[src/rtl/nibble_demux_1x8_if.sv]
// ---------------------------------------------------------------------------
// nibble_demux_1x8_if
// Bus bundle for the 1-to-8 nibble demultiplexer.
//   Input side : in_valid/in_ready handshake carrying in_data, in_mode,
//                in_sel and the in_flush level.
//   Output side: out_valid/out_ready handshake carrying the assembled
//                out_word, the lane-written out_mask and the out_dup flag.
// Modports:
//   master - producer of nibbles / consumer of words (testbench side)
//   slave  - the demultiplexer itself
// ---------------------------------------------------------------------------
interface nibble_demux_1x8_if #(
    parameter int LANES = 8,
    parameter int NIB_W = 4
);
    localparam int SEL_W = $clog2(LANES);

    logic                   in_valid;
    logic                   in_ready;
    logic [NIB_W-1:0]       in_data;
    logic                   in_mode;
    logic [SEL_W-1:0]       in_sel;
    logic                   in_flush;
    logic                   out_valid;
    logic                   out_ready;
    logic [LANES*NIB_W-1:0] out_word;
    logic [LANES-1:0]       out_mask;
    logic                   out_dup;

    modport master (
        output in_valid, in_data, in_mode, in_sel, in_flush, out_ready,
        input  in_ready, out_valid, out_word, out_mask, out_dup
    );

    modport slave (
        input  in_valid, in_data, in_mode, in_sel, in_flush, out_ready,
        output in_ready, out_valid, out_word, out_mask, out_dup
    );
endinterface

[src/rtl/nibble_demux_1x8.sv]
// ---------------------------------------------------------------------------
// nibble_demux_1x8
// Registered 1-to-8 demultiplexer for 4-bit nibbles. Each accepted nibble is
// written into one of eight lane registers, chosen either by in_sel
// (addressed mode) or by an internal auto-incrementing pointer (sequential
// mode). When all lanes are written, or a flush closes a non-empty word, the
// assembled 32-bit word is offered on the output handshake and held until the
// consumer takes it.
// Ports:
//   clk    - rising-edge clock
//   rst_n  - asynchronous active-low reset
//   bus    - nibble_demux_1x8_if.slave (input beats and output word)
// ---------------------------------------------------------------------------
module nibble_demux_1x8 #(
    parameter int LANES = 8,
    parameter int NIB_W = 4
) (
    input  logic                   clk,
    input  logic                   rst_n,
    nibble_demux_1x8_if.slave      bus
);
    localparam int SEL_W = $clog2(LANES);

    typedef enum logic {
        S_FILL = 1'b0,
        S_HOLD = 1'b1
    } state_t;

    state_t                 r_state;
    state_t                 w_state_nxt;
    logic [LANES*NIB_W-1:0] r_lanes;
    logic [LANES-1:0]       r_mask;
    logic                   r_dup;
    logic [SEL_W-1:0]       r_ptr;

    logic [SEL_W-1:0]       w_lane;
    logic [LANES-1:0]       w_mask_set;
    logic [LANES-1:0]       w_mask_post;
    logic                   w_accept;
    logic                   w_release;
    logic                   w_in_ready;
    logic                   w_out_valid;

    assign w_lane      = bus.in_mode ? r_ptr : bus.in_sel;
    assign w_accept    = bus.in_valid & w_in_ready;
    assign w_release   = (r_state == S_HOLD) & bus.out_ready;
    assign w_mask_post = r_mask | w_mask_set;

    always_comb begin
        w_mask_set = '0;
        if (w_accept) begin
            w_mask_set[w_lane] = 1'b1;
        end
    end

    // State register
    always_ff @(posedge clk or negedge rst_n) begin
        if (!rst_n) begin
            r_state <= S_FILL;
        end else begin
            r_state <= w_state_nxt;
        end
    end

    // Next-state logic: the completion test uses the mask including the beat
    // accepted this cycle, so a flush alongside a beat still closes the word.
    always_comb begin
        w_state_nxt = r_state;
        case (r_state)
            S_FILL: begin
                if ((&w_mask_post) || (bus.in_flush && (|w_mask_post))) begin
                    w_state_nxt = S_HOLD;
                end
            end
            S_HOLD: begin
                if (bus.out_ready) begin
                    w_state_nxt = S_FILL;
                end
            end
            default: w_state_nxt = S_FILL;
        endcase
    end

    // Output decode: in_ready is forced low while reset is asserted even
    // though the state already sits in FILL.
    always_comb begin
        w_in_ready  = 1'b0;
        w_out_valid = 1'b0;
        case (r_state)
            S_FILL:  w_in_ready  = rst_n;
            S_HOLD:  w_out_valid = 1'b1;
            default: ;
        endcase
    end

    // Lane, mask, duplicate flag and pointer. Accept only happens in FILL, so
    // the word is frozen for the whole of HOLD.
    always_ff @(posedge clk or negedge rst_n) begin
        if (!rst_n) begin
            r_lanes <= '0;
            r_mask  <= '0;
            r_dup   <= 1'b0;
            r_ptr   <= '0;
        end else if (w_release) begin
            r_lanes <= '0;
            r_mask  <= '0;
            r_dup   <= 1'b0;
            r_ptr   <= '0;
        end else if (w_accept) begin
            r_lanes[w_lane*NIB_W +: NIB_W] <= bus.in_data;
            r_mask                         <= w_mask_post;
            r_dup                          <= r_dup | r_mask[w_lane];
            r_ptr                          <= w_lane + 1'b1;
        end
    end

    assign bus.in_ready  = w_in_ready;
    assign bus.out_valid = w_out_valid;
    assign bus.out_word  = r_lanes;
    assign bus.out_mask  = r_mask;
    assign bus.out_dup   = r_dup;

endmodule

[src/flat_wrapper.sv]
// flat-port wrapper written by rule: the top's interface ports become plain ports
module nibble_demux_1x8_flat 
#(
    parameter int LANES = 8,
    parameter int NIB_W = 4
)
  (clk, rst_n, bus_in_valid, bus_in_data, bus_in_mode, bus_in_sel, bus_in_flush, bus_out_ready, bus_in_ready, bus_out_valid, bus_out_word, bus_out_mask, bus_out_dup);
  nibble_demux_1x8_if #(.LANES(LANES), .NIB_W(NIB_W)) bus_i ();
  input  logic clk;
  input  logic rst_n;
  input wire logic [$bits(bus_i.in_valid)-1:0] bus_in_valid;
  input wire logic [$bits(bus_i.in_data)-1:0] bus_in_data;
  input wire logic [$bits(bus_i.in_mode)-1:0] bus_in_mode;
  input wire logic [$bits(bus_i.in_sel)-1:0] bus_in_sel;
  input wire logic [$bits(bus_i.in_flush)-1:0] bus_in_flush;
  input wire logic [$bits(bus_i.out_ready)-1:0] bus_out_ready;
  output wire logic [$bits(bus_i.in_ready)-1:0] bus_in_ready;
  output wire logic [$bits(bus_i.out_valid)-1:0] bus_out_valid;
  output wire logic [$bits(bus_i.out_word)-1:0] bus_out_word;
  output wire logic [$bits(bus_i.out_mask)-1:0] bus_out_mask;
  output wire logic [$bits(bus_i.out_dup)-1:0] bus_out_dup;
  assign bus_i.in_valid = bus_in_valid;
  assign bus_i.in_data = bus_in_data;
  assign bus_i.in_mode = bus_in_mode;
  assign bus_i.in_sel = bus_in_sel;
  assign bus_i.in_flush = bus_in_flush;
  assign bus_i.out_ready = bus_out_ready;
  assign bus_in_ready = bus_i.in_ready;
  assign bus_out_valid = bus_i.out_valid;
  assign bus_out_word = bus_i.out_word;
  assign bus_out_mask = bus_i.out_mask;
  assign bus_out_dup = bus_i.out_dup;
  nibble_demux_1x8 #(.LANES(LANES), .NIB_W(NIB_W)) u_core (.clk(clk), .rst_n(rst_n), .bus(bus_i));
endmodule
[config.mk]
export PLATFORM = asap7
export DESIGN_NAME = nibble_demux_1x8_flat
export DESIGN_NICKNAME = d
export VERILOG_FILES = /design/src/rtl/nibble_demux_1x8_if.sv /design/src/rtl/nibble_demux_1x8.sv /design/src/flat_wrapper.sv
export SDC_FILE = /design/constraint.sdc
export NUM_CORES = 1
export LEC_CHECK = 0
export ABC_CLOCK_PERIOD_IN_PS = 240
export CAP_MARGIN = 20
export CORE_MARGIN = 1.2
export CORE_UTILIZATION = 40
export CORNER = BC
export CTS_BUF_LIST = BUFx4_ASAP7_75t_R BUFx8_ASAP7_75t_R
export CTS_CLUSTER_DIAMETER = 5
export DETAILED_ROUTE_END_ITERATION = 8
export DONT_BUFFER_PORTS = 1
export PLACE_DENSITY = 0.56
export SLEW_MARGIN = 15
export SYNTH_ARGS = -nofsm -noshare
export SYNTH_HDL_FRONTEND = slang
export SYNTH_SLANG_ARGS = --single-unit
[constraint.sdc]
# times in ps, capacitances in fF
create_clock -name clk -period 240 [get_ports clk]
set_clock_uncertainty 10 [all_clocks]
set_input_delay 0 -clock clk [delete_from_list [all_inputs] [get_ports clk]]
set_output_delay 0 -clock clk [all_outputs]
set_load 3 [all_outputs]
# --- After elaboration in Yosys (flattened, before gate mapping) ---
# Cells that the tools add are included.
# Widths: inputs -> output; s select.
totals:
  reg_bits: 45
  latchBits: 0
  mem_bits_rw: 0
  romBits: 0
  in_bits: 13
  elab_cells: 42
  memories: 0
classes:
  addsub: 2
  multipliers: 0
  div: 0
  order_cmp: 2
  eq_ne: 0
  n_shift: 2
  mux: 20
  n_bitwise: 5
  n_reduce_logical: 6
op_table:
  columns: ["op", "count"]
  rows:
  - ["$mux 32", 2]
  - ["$neg 5->34", 1]
  - ["$shift 4x34->32 const A", 1]
  - ["$shiftx 4x34->32", 1]
  - ["$bwmux 32", 1]
  - ["$mux 8", 3]
  - ["$mux 3", 3]
  - ["$mux 1", 8]
  - ["$or 8x8->8", 1]
  - ["$reduce_and 8->1", 1]
  - ["$reduce_or 8->1", 1]
  - ["$lt 3x4->1 const B", 1]
  - ["$add 3x1->3 const B", 1]
  - ["$bmux 1 s3", 1]
  - ["$demux 1 s3", 1]
  - ["$ge 3x1->1 const B", 1]
  - ["$and 1x1->1", 2]
  - ["$logic_and 1x1->1", 2]
  - ["$pmux 1 s2", 1]
  - ["$reduce_bool 2->1", 1]
  - ["$logic_or 1x1->1", 1]
  - ["$not 1->1", 1]
  - ["$or 1x1->1", 1]

# --- Depth between registers and ports, before layout ---
# Gate-level depths: netlist (run 1).
logic_depth:
  word_depth: 12
  ltp_mapped: 7
  depth_no_buf: 6

# --- Least setup slack after synthesis (run 1) ---
# OpenSTA, ideal clock, no wires.
synth_timing:
  path_kind: "register to register"
  startpoint: "register u_core.r_state"
  endpoint: "register u_core.r_state"
  setup_time_ps: 14.9
  arrival_ps: 184.1
  t_required_ps: 215.1
  slack_ps: 31.0
  stages_incl_launch_ff: 8
  synth_period_minus_slack_ps: 209.0
  cell_sequence: "DFFASRHQNx1 > INVx4 > OR2x2 > OR3x2 > OR3x1 > BUFx6f > OAI22x1 > AO32x2"
synth_via:
  elab_chain_len: 9
  elab_cells_between_ends: 11
synth_lines:
  columns: ["element", "line_no", "source"]
  rows:
  - ["start: declaration", "nibble_demux_1x8.sv:29", "state_t r_state;"]
  - ["start signal: assignment", "nibble_demux_1x8.sv:61", "r_state <= w_state_nxt;"]
  - ["$mux 1", "nibble_demux_1x8.sv:89", "case (r_state)"]
  - ["$and 1x1->1", "nibble_demux_1x8.sv:45", "assign w_accept = bus.in_valid & w_in_ready;"]
  - ["$mux 8", "nibble_demux_1x8.sv:51", "if (w_accept) begin"]
  - ["$or 8x8->8", "nibble_demux_1x8.sv:47", "assign w_mask_post = r_mask | w_mask_set;"]
  - ["$reduce_or 8->1", "nibble_demux_1x8.sv:71", "if ((&w_mask_post) || (bus.in_flush && (|w_mask_post))) begin"]
  - ["$logic_and 1x1->1", "nibble_demux_1x8.sv:71", null]
  - ["$logic_or 1x1->1", "nibble_demux_1x8.sv:71", null]
  - ["$mux 1", "nibble_demux_1x8.sv:71", null]
  - ["$pmux 1 s2 (*)", "nibble_demux_1x8.sv:69", "case (r_state)"]
  - ["named net u_core.w_state_nxt", "nibble_demux_1x8.sv:30", "state_t w_state_nxt;"]
# Mark *: on every way through the listed nets, which the timed path passes. The rest lies on a longest branch.
# A chain may end at the register's enable or synchronous reset.

# --- Worst setup path after layout (run 1) ---
layout_timing:
  startpoint: "register u_core.r_ptr[0]"
  endpoint: "register u_core.r_state"
layout_via:
  elab_chain_len: 12
  elab_cells_between_ends: 14
layout_lines:
  columns: ["element", "line_no", "source"]
  rows:
  - ["start: declaration", "nibble_demux_1x8.sv:34", "logic [SEL_W-1:0] r_ptr;"]
  - ["start signal: assignment", "nibble_demux_1x8.sv:113", "r_ptr <= w_lane + 1'b1;"]
  - ["$mux 3 (*)", "nibble_demux_1x8.sv:44", "assign w_lane = bus.in_mode ? r_ptr : bus.in_sel;"]
  - ["$lt 3x4->1 (implied by the code) / $ge 3x1->1 (equally long branches)", "nibble_demux_1x8.sv:52", "w_mask_set[w_lane] = 1'b1;"]
  - ["$logic_and 1x1->1 (implied by the code)", "nibble_demux_1x8.sv:52", null]
  - ["$mux 1 (implied by the code)", "nibble_demux_1x8.sv:52", null]
  - ["$demux 1 s3 (*)", "nibble_demux_1x8.sv:52", null]
  - ["$mux 8 (*)", "nibble_demux_1x8.sv:51", null]
  - ["$or 8x8->8 (*)", "nibble_demux_1x8.sv:47", null]
  - ["$reduce_or 8->1", "nibble_demux_1x8.sv:71", null]
  - ["$logic_and 1x1->1", "nibble_demux_1x8.sv:71", null]
  - ["$logic_or 1x1->1 (*)", "nibble_demux_1x8.sv:71", null]
  - ["$mux 1 (*)", "nibble_demux_1x8.sv:71", null]
  - ["$pmux 1 s2 (*)", "nibble_demux_1x8.sv:69", null]
  - ["named net u_core.w_state_nxt", "nibble_demux_1x8.sv:30", null]
# Marked as above.

==> results of run 1 <==
## flip-flops by register name (all words and copies together) (netlist names)
register,count
u_core.bus.out_word,32
u_core.bus.out_mask,8
u_core.r_ptr,3
u_core.bus.out_dup,1
u_core.r_state,1
## Yosys cell counts, types with 3 or more instances
| master | number |
|---|---|
| DFFASRHQNx1 | 45 |
| AND2x2 | 5 |
| AOI21x1 | 8 |
| BUFx2 | 6 |
| OA211x2 | 32 |
| NAND2x1 | 40 |
| AO21x1 | 9 |
| NOR2x1 | 3 |
| OR2x2 | 4 |
| AND3x1 | 6 |
| BUFx3 | 5 |
| OR3x1 | 10 |
| INVx1 | 46 |
## final cells by class
type,count,area (um2)
Clock buffer,5,0.510
Tie cell,45,1.97
Inverter,48,2.19
Tap cell,68,1.98
Sequential cell,45,17.1
Multi-Input combinational cell,139,14.6
Clock inverter,2,0.131
Timing Repair Buffer,48,3.53
Fill cell,488,43.3
## through the flow
step	std cells	hold slack (ps)
after global placement	347	-25.8
after global routing	400	2.03
after CTS	400	1.78
after floorplan	289	-26.9
final	400	2.58
after detailed placement	347	-26.0
## power by group through the flow
stage,sequential [uW],clock [uW],combinational [uW]
2_1_floorplan,331,0,291
3_3_place_gp,339,0,317
3_5_place_dp,339,0,317
4_1_cts,333,148,361
6_report,333,145,359
5_1_grt,337,154,378
## layer usage
layer	global-route usage (%)	vias up	routed length, um
M7	0	-	0
M6	0	0	0
M5	1.89	2	31
M4	2.30	33	71
M3	13.1	145	360
M2	17.0	1467	317
M1	-	937	-
## how the worst max path moves through the flow
stage                          end  slack, ps  depth (start not counted)
global route        u_core.r_state        0.6                          7
detailed placement  u_core.r_state         15                          5
global placement    u_core.r_state         17                          5
finish              u_core.r_state          7                          7
CTS                 u_core.r_state          4                          7
floorplan           u_core.r_state         31                          7
## what timing repair did
item	in CTS	in global routing
resized for setup	0	1
hold buffers	46	0
hold endpoints to repair	90	0
endpoints found under the setup margin	0	1
## cells by family (layout without fill, tap and decap cells)
group / count (synthesis) / in the layout / share of synthesized area, %
compound gates: 62 / 62 / 21.6
xor+xnor: 1 / 1 / 0.459
simple gates: 76 / 76 / 19.8
buf+inv: 60 / 103 / 9.18
other cells: 1 / 45 / 0.125
flops: 45 / 45 / 48.8
## worst min-delay path, delay by kind of cell
family	cells	cell delay [ps]
AOI/OAI and AO/OA	1	9
buffers and inverters	3	34
and+or+nand+nor	1	25
==> results.yml, run 1 <==
outcome:
  status: "complete, no violations"
placement:
  gp_congestion: 0.515
  pre_cts_slack_ps: 14.7
  placed_area_um2: 38.0
  port_buffers: 0
  dp_hpwl_um: 516
grt:
  grt_pass1_vias: 2329
  grt_max_degree: 46
  overflow: 0
  grt_pass1_wl_mm: 1.22
  grt.total_usage_pct: 6.97
timing:
  tightest_slew_ps: 150
  hold_viol: 0
  maxSlewHeadroom_pct: 53.0
  clock.fmax_mhz: 4300
  finalCritPeriodShare_pct: 96.9
  drv_slew: 0
  rsz0062_at_grt: "no"
  setup_viol: 0
  min_period_ps: 233
  tns_ps: 0
  worst_slack_ps: 7.39
layout:
  drive_gt1_share_pct: 33.1
  final_util_pct: 49.3
  antenna_cells: 0
  mostFrequentLayoutCells: "INVx1 (46), BUFx2 (46), DFFASRHQNx1 (45), TIEHIx1 (45), NAND2x1 (40)"
  nNetsFinal: 345
  syn_to_final_growth_pct: 20.2
  final_area_um2: 42.0
yosys:
  ys_async_sr_fraction_pct: 100
  synth_top_area_share_pct: 48.8
  synth.avg_cell_area_um2: 0.143
  yosysWarnings: 1
  synth_ff_type: "DFFASRHQNx1"
  synthesis.area_um2: 34.9
  synth_cell_types: 34
  seq_area_frac_synth_pct: 48.8
  yosys_register_bits: 45
  synth.area.top_cells: "DFFASRHQNx1 (49%), OA211x2 (11%), NAND2x1 (10%), INVx1 (5.8%), AOI21x1 (2.7%)"
  yosys.area.top_type: "DFFASRHQNx1"
  syn_inst: 245
routing:
  vias: 2584
  dr.first_iter.drc_count: 110
  antenna_left: 0
  drt_pre_antenna_iters: 3
  viasPerCell: 6.46
  drc: 0
  finalWirelength_um: 781
  wl_per_cell_um: 1.95
pwr:
  powerDensity_mw_per_mm2: 19900
  p_clk_share_pct: 17.3
  comb_power_share_pct: 42.9
  p_sw_uw: 351
  finalPower_uw: 837
  power_leakage_uw: 0.0187
  seqPwrFrac_pct: 39.8
  p_sw_share_pct: 41.9
  p_int_uw: 486
  ir_drop_mv: 4.51
worst_setup_path:
  crit_start: "u_core.r_ptr[0]"
  crit_top_cell: "NAND2x1"
  crit-reg2reg-launch: "u_core.r_ptr[0]"
  path_class: "register to register"
  path_delay_family: "simple AND/OR/NAND/NOR gates"
  worst_path_max_delay_cell: "OR3x1"
  max_stage_delay_ps: 49
  reg2reg_slack_ps: 7
  worst_r2r_path_depth: 7
  arrival_ps: 253
  cp_max_fo: 10
  critPathRequiredTime_ps: 261
  endpoint_kind: "register"
  critPathLaunchType: "register"
  r2r_end: "u_core.r_state"
  crit_chain: "INVx1 > NAND2x1 > NAND2x1 > OR3x1 > OAI22x1 > AO32x2 > BUFx2"
  worst-path-buf-inv: 2
hold_path:
  worstHoldEndpoint: "u_core.bus.out_mask[0]"
  hold_depth: 5
  min_from: "bus_out_ready"
  hold_path.class: "input pin to register"
clock_network:
  htreeDepth: 2
  path_clk_slew_ps: 19
  clkSinkCount: 45
  cts-root-buf: "BUFx4"
  numCtsBuffers: 5
  cts_setup_buffers: 0
  cts_buffer_depth: 2
  clock_latency_ps: 43
  cts_tree: "done"
floorplanning:
  num_rows: 34
  io_pins: 56
  fp.dieH_um: 11.7
  fp.coreArea_um2: 85.3
  start_util_pct: 41.0
  die_w_um: 11.7
  die_area_um2: 138
flow_run:
  maxCapViolations: 0
(Power assumes the default switching activity.)
==> run 2: changes to the inputs <==
- ABC_CLOCK_PERIOD_IN_PS: 240 -> 200
- PLACE_DENSITY: 0.56 -> 0.58
- clock period: 240 -> 200 ps (I/O delays scaled with it)
==> results.yml, run 2 (synthesis gave the netlist of run 1 again) <==
timing:
  finalCritPeriodShare_pct: 101
  setup_viol: 7
  rsz0062_at_grt: "yes"
  tightest_slew_ps: 146
  drv_slew: 0
  hold_viol: 0
  clock.fmax_mhz: 4930
  tns_ps: -9.77
  maxSlewHeadroom_pct: 54.5
  min_period_ps: 203
  worst_slack_ps: -2.95
floorplanning:
  fp.coreArea_um2: 85.3
  num_rows: 34
  io_pins: 56
  start_util_pct: 41.0
  fp.dieH_um: 11.7
  die_w_um: 11.7
  die_area_um2: 138
layout:
  syn_to_final_growth_pct: 28.0
  final_util_pct: 52.4
  largest_register_ffs: 32
  antenna_cells: 0
  final_area_um2: 44.7
  nNetsFinal: 365
  fin_cells: 421
  drive_gt1_share_pct: 38.5
  final_common_cell: "INVx1"
  mostFrequentLayoutCells: "INVx1 (46), DFFASRHQNx1 (45), TIEHIx1 (45), BUFx2 (42), NAND2x1 (37)"
pwr:
  seqPwrFrac_pct: 37.0
  p_int_uw: 637
  finalPower_uw: 1080
  comb_power_share_pct: 43.8
  p_clk_share_pct: 19.1
  p_sw_share_pct: 41.1
  power_leakage_uw: 0.0229
  ir_drop_mv: 5.39
  powerDensity_mw_per_mm2: 24200
  p_sw_uw: 445
worst_setup_path:
  cp_max_fo: 4
  crit_chain: "INVx4 > OR2x2 > OR3x2 > BUFx3 > OR4x1 > AOI221x1 > AO32x2"
  endpoint_kind: "register"
  critPathRequiredTime_ps: 222
  crit-reg2reg-launch: "u_core.r_state"
  critPathLaunchType: "register"
  path_class: "register to register"
  path_delay_family: "simple AND/OR/NAND/NOR gates"
  worst_r2r_path_depth: 7
  arrival_ps: 225
  reg2reg_slack_ps: -3
  worst_path_max_delay_cell: "DFFASRHQNx1"
  r2r_end: "u_core.r_state"
  worst-path-buf-inv: 2
  max_stage_delay_ps: 55
grt:
  grt_pass1_wl_mm: 1.28
  overflow: 0
  grt_pass1_vias: 2504
  grt_max_degree: 46
  grt.total_usage_pct: 7.22
routing:
  dr.first_iter.drc_count: 103
  route.m3.wl_um: 390
  m2Wirelength_um: 326
  m4_length_um: 76
  viasPerCell: 6.47
  drt_pre_antenna_iters: 4
  finalWirelength_um: 831
  vias: 2725
  wl_per_cell_um: 1.97
  drc: 0
  antenna_left: 0
outcome:
  status: "complete, but fails checks"
  failed_checks: "negative setup slack"
placement:
  dp_hpwl_um: 543
  placed_area_um2: 39.9
  port_buffers: 0
  placedCellCount: 366
  gp_congestion: 0.530
flow_run:
  maxCapViolations: 0
clock_network:
  cts_tree: "done"
  numCtsBuffers: 5
  clkSinkCount: 45
  clock_latency_ps: 43
  htreeDepth: 2
  path_clk_slew_ps: 21
  cts_buffer_depth: 2
  cts-root-buf: "BUFx4"
hold_path:
  hold_path.class: "input pin to asynchronous set/reset pin"
run 2: cell count changes in the layout (fill, tap and decap cells not counted), sizes merged:
| cell | delta |
|---|---|
| OR3 | +1 |
| BUF | +20 |
run 2: tightest hold or removal path, stage by stage:
cell	delay, ps
BUFx2	10
BUFx2	14
BUFx2	62
run 2: what timing repair did:
action | 4_1_cts | 5_1_grt
hold endpoints to repair | 90 | 0
resized for setup | 4 | 7
gates cloned | 0 | 1
hold buffers | 43 | 0
endpoints found under the setup margin | 23 | 33
setup buffers | 1 | 2
pin swaps | 4 | 19
run 2: area by class of cell:
| class | instances | area, um2 |
|---|---|---|
| inverter | 48 | 2.19 |
| clock buffer | 6 | 0.685 |
| multi-input combinational | 140 | 15.1 |
| tie | 45 | 1.97 |
| sequential | 45 | 17.1 |
| timing repair buffer | 67 | 5.54 |
| tap | 68 | 1.98 |
| clock inverter | 2 | 0.160 |
| fill | 471 | 40.6 |
run 2: worst max-delay path by stage:
| stage | from | to | slack, ps | cells past startpoint |
|---|---|---|---|---|
| floorplan | u_core.r_state | u_core.r_state | -9 | 7 |
| global placement | u_core.r_state | u_core.bus.out_word[1] | 0.3 | 6 |
| detailed placement | u_core.r_state | u_core.bus.out_word[1] | -2 | 6 |
| CTS | u_core.r_state | u_core.r_state | -2 | 7 |
| global route | u_core.r_state | u_core.r_state | -7 | 6 |
| finish | u_core.r_state | u_core.r_state | -3 | 7 |
run 2: power groups by stage:
stage	clock network [uW]	logic, uW	registers, uW
finish	207	475	401
global route	218	495	406
CTS	210	468	400
detailed placement	0	410	407
global placement	0	408	407
floorplan	0	349	397
run 2: metal layers:
metal	track usage, %	part of all wire, %
M5	2.31	4.6
M3	14.1	47
M4	2.33	9.1
M2	16.6	39
M7	0	0
M6	0	0
run 2: through the flow:
step / hold slack [ps] / setup slack (ps)
floorplan: -26.9 / -8.70
global placement: -25.4 / 0.338
detailed placement: -25.5 / -1.79
CTS: 1.36 / -1.54
global route: 2.85 / -7.13
finish: 1.13 / -2.95
==> run 3: changes to the inputs <==
- GPL_ROUTABILITY_DRIVEN: default -> 0
- GPL_TIMING_DRIVEN: default -> 0
- MAX_ROUTING_LAYER: default -> M5
==> results.yml, run 3 (synthesis gave the netlist of run 1 again) <==
clock_network:
  numCtsBuffers: 5
  htreeDepth: 2
  path_clk_slew_ps: 20
  cts_tree: "done"
  clkSinkCount: 45
  cts_buffer_depth: 2
  cts-root-buf: "BUFx4"
  clock_latency_ps: 43
layout:
  syn_to_final_growth_pct: 27.2
  largest_register_ffs: 32
  final_common_cell: "BUFx2"
  drive_gt1_share_pct: 37.7
  antenna_cells: 0
  mostFrequentLayoutCells: "BUFx2 (49), INVx1 (46), DFFASRHQNx1 (45), TIEHIx1 (45), NAND2x1 (38)"
  nNetsFinal: 366
  fillers: 465
grt:
  grt_pass1_wl_mm: 1.34
  overflow: 0
  grt.total_usage_pct: 10.0
  grt_max_degree: 33
  grt_pass1_vias: 2488
flow_run:
  maxCapViolations: 0
worst_setup_path:
  crit_chain: "INVx4 > OR2x2 > OR3x2 > BUFx3 > OR4x1 > AOI221x1 > AO32x2"
  critPathLaunchType: "register"
  path_delay_family: "simple AND/OR/NAND/NOR gates"
  path_class: "register to register"
  endpoint_kind: "register"
  crit-reg2reg-launch: "u_core.r_state"
  worst_r2r_path_depth: 7
  worst_path_max_delay_cell: "DFFASRHQNx1"
  r2r_end: "u_core.r_state"
  worst-path-buf-inv: 2
  critPathRequiredTime_ps: 221
  cp_max_fo: 5
  arrival_ps: 232
  max_stage_delay_ps: 52
  reg2reg_slack_ps: -10
routing:
  dr.first_iter.drc_count: 97
  antenna_left: 0
  wl_per_cell_um: 1.99
  vias: 2654
  drc: 0
  finalWirelength_um: 837
  drt_pre_antenna_iters: 3
  viasPerCell: 6.30
outcome:
  failed_checks: "negative setup slack"
  status: "complete, but fails checks"
placement:
  port_buffers: 0
  pre_cts_slack_ps: -22.5
  dp_hpwl_um: 525
hold_path:
  hold_depth: 5
  min_from: "bus_in_mode"
  hold_path.class: "input pin to register"
  worstHoldEndpoint: "u_core.bus.out_mask[3]"
timing:
  hold_viol: 0
  drv_slew: 0
  clock.fmax_mhz: 4750
  tightest_slew_ps: 104
  worst_slack_ps: -10.5
  setup_viol: 26
  finalCritPeriodShare_pct: 105
  min_period_ps: 210
  maxSlewHeadroom_pct: 67.4
  hold_ws_ps: 0.208
  rsz0062_at_grt: "yes"
floorplanning:
  num_rows: 34
  fp.dieH_um: 11.7
  start_util_pct: 41.0
  die_area_um2: 138
  die_w_um: 11.7
  io_pins: 56
  fp.coreArea_um2: 85.3
pwr:
  power_leakage_uw: 0.0226
  powerDensity_mw_per_mm2: 23300
  ir_drop_mv: 5.02
  finalPower_uw: 1030
run 3: worst min-delay path, stage by stage:
cell and delay (ps):
INVx4 4, AND2x4 13, OR3x2 15, OR2x2 24, AOI21x1 9
run 3: final cells by class:
| type | instances | area (um2) | share of cell area, % |
|---|---|---|---|
| Clock buffer | 5 | 0.510 | 1.15 |
| Tie cell | 45 | 1.97 | 4.43 |
| Clock inverter | 2 | 0.131 | 0.295 |
| Multi-Input combinational cell | 139 | 14.9 | 33.4 |
| Buffer | 11 | 1.25 | 2.82 |
| Sequential cell | 45 | 17.1 | 38.4 |
| Tap cell | 68 | 1.98 | 4.46 |
| Inverter | 48 | 2.19 | 4.92 |
| Timing Repair Buffer | 58 | 4.48 | 10.1 |
run 3: per-stage QoR:
step | utilization [%] | TNS [ps] | instances | area [um2]
2_1_floorplan | - | -114 | 289 | 37.0
3_3_place_gp | 45.7 | -449 | 357 | 39.0
3_5_place_dp | 45.7 | -457 | 357 | 39.0
4_1_cts | 51.9 | -117 | 420 | 44.3
5_1_grt | 52.1 | -281 | 421 | 44.4
6_report | 52.1 | -136 | 421 | 44.4
run 3: how the worst max path moves through the flow:
stage              startpoint  cells after the start                endpoint
2_1_floorplan  u_core.r_state                      7          u_core.r_state
3_3_place_gp   u_core.r_state                      6          u_core.r_state
3_5_place_dp   u_core.r_state                      6          u_core.r_state
4_1_cts        u_core.r_state                      7          u_core.r_state
5_1_grt        u_core.r_state                      7  u_core.bus.out_word[6]
6_report       u_core.r_state                      7          u_core.r_state
run 3: report_power, final:
| part | internal, uW | switching (uW) | total (uW) |
|---|---|---|---|
| sequential | 333 | 65.1 | 398 |
| combinational | 206 | 254 | 461 |
| clock | 64.7 | 110 | 175 |
run 3: timing repair:
action	4_1_cts	5_1_grt
pin swaps	15	9
setup buffers	11	2
setup endpoints to repair	34	37
endpoints found under the hold margin	90	0
hold buffers	43	0
cloned	2	0
gates resized for setup	10	2
run 3: metal layers:
layer  global-route usage, %  routed length, um
M2                      18.9                331
M3                      14.3                385
M4                      2.18                 80
M5                      2.37                 39
M6                         -                  0
M7                         -                  0
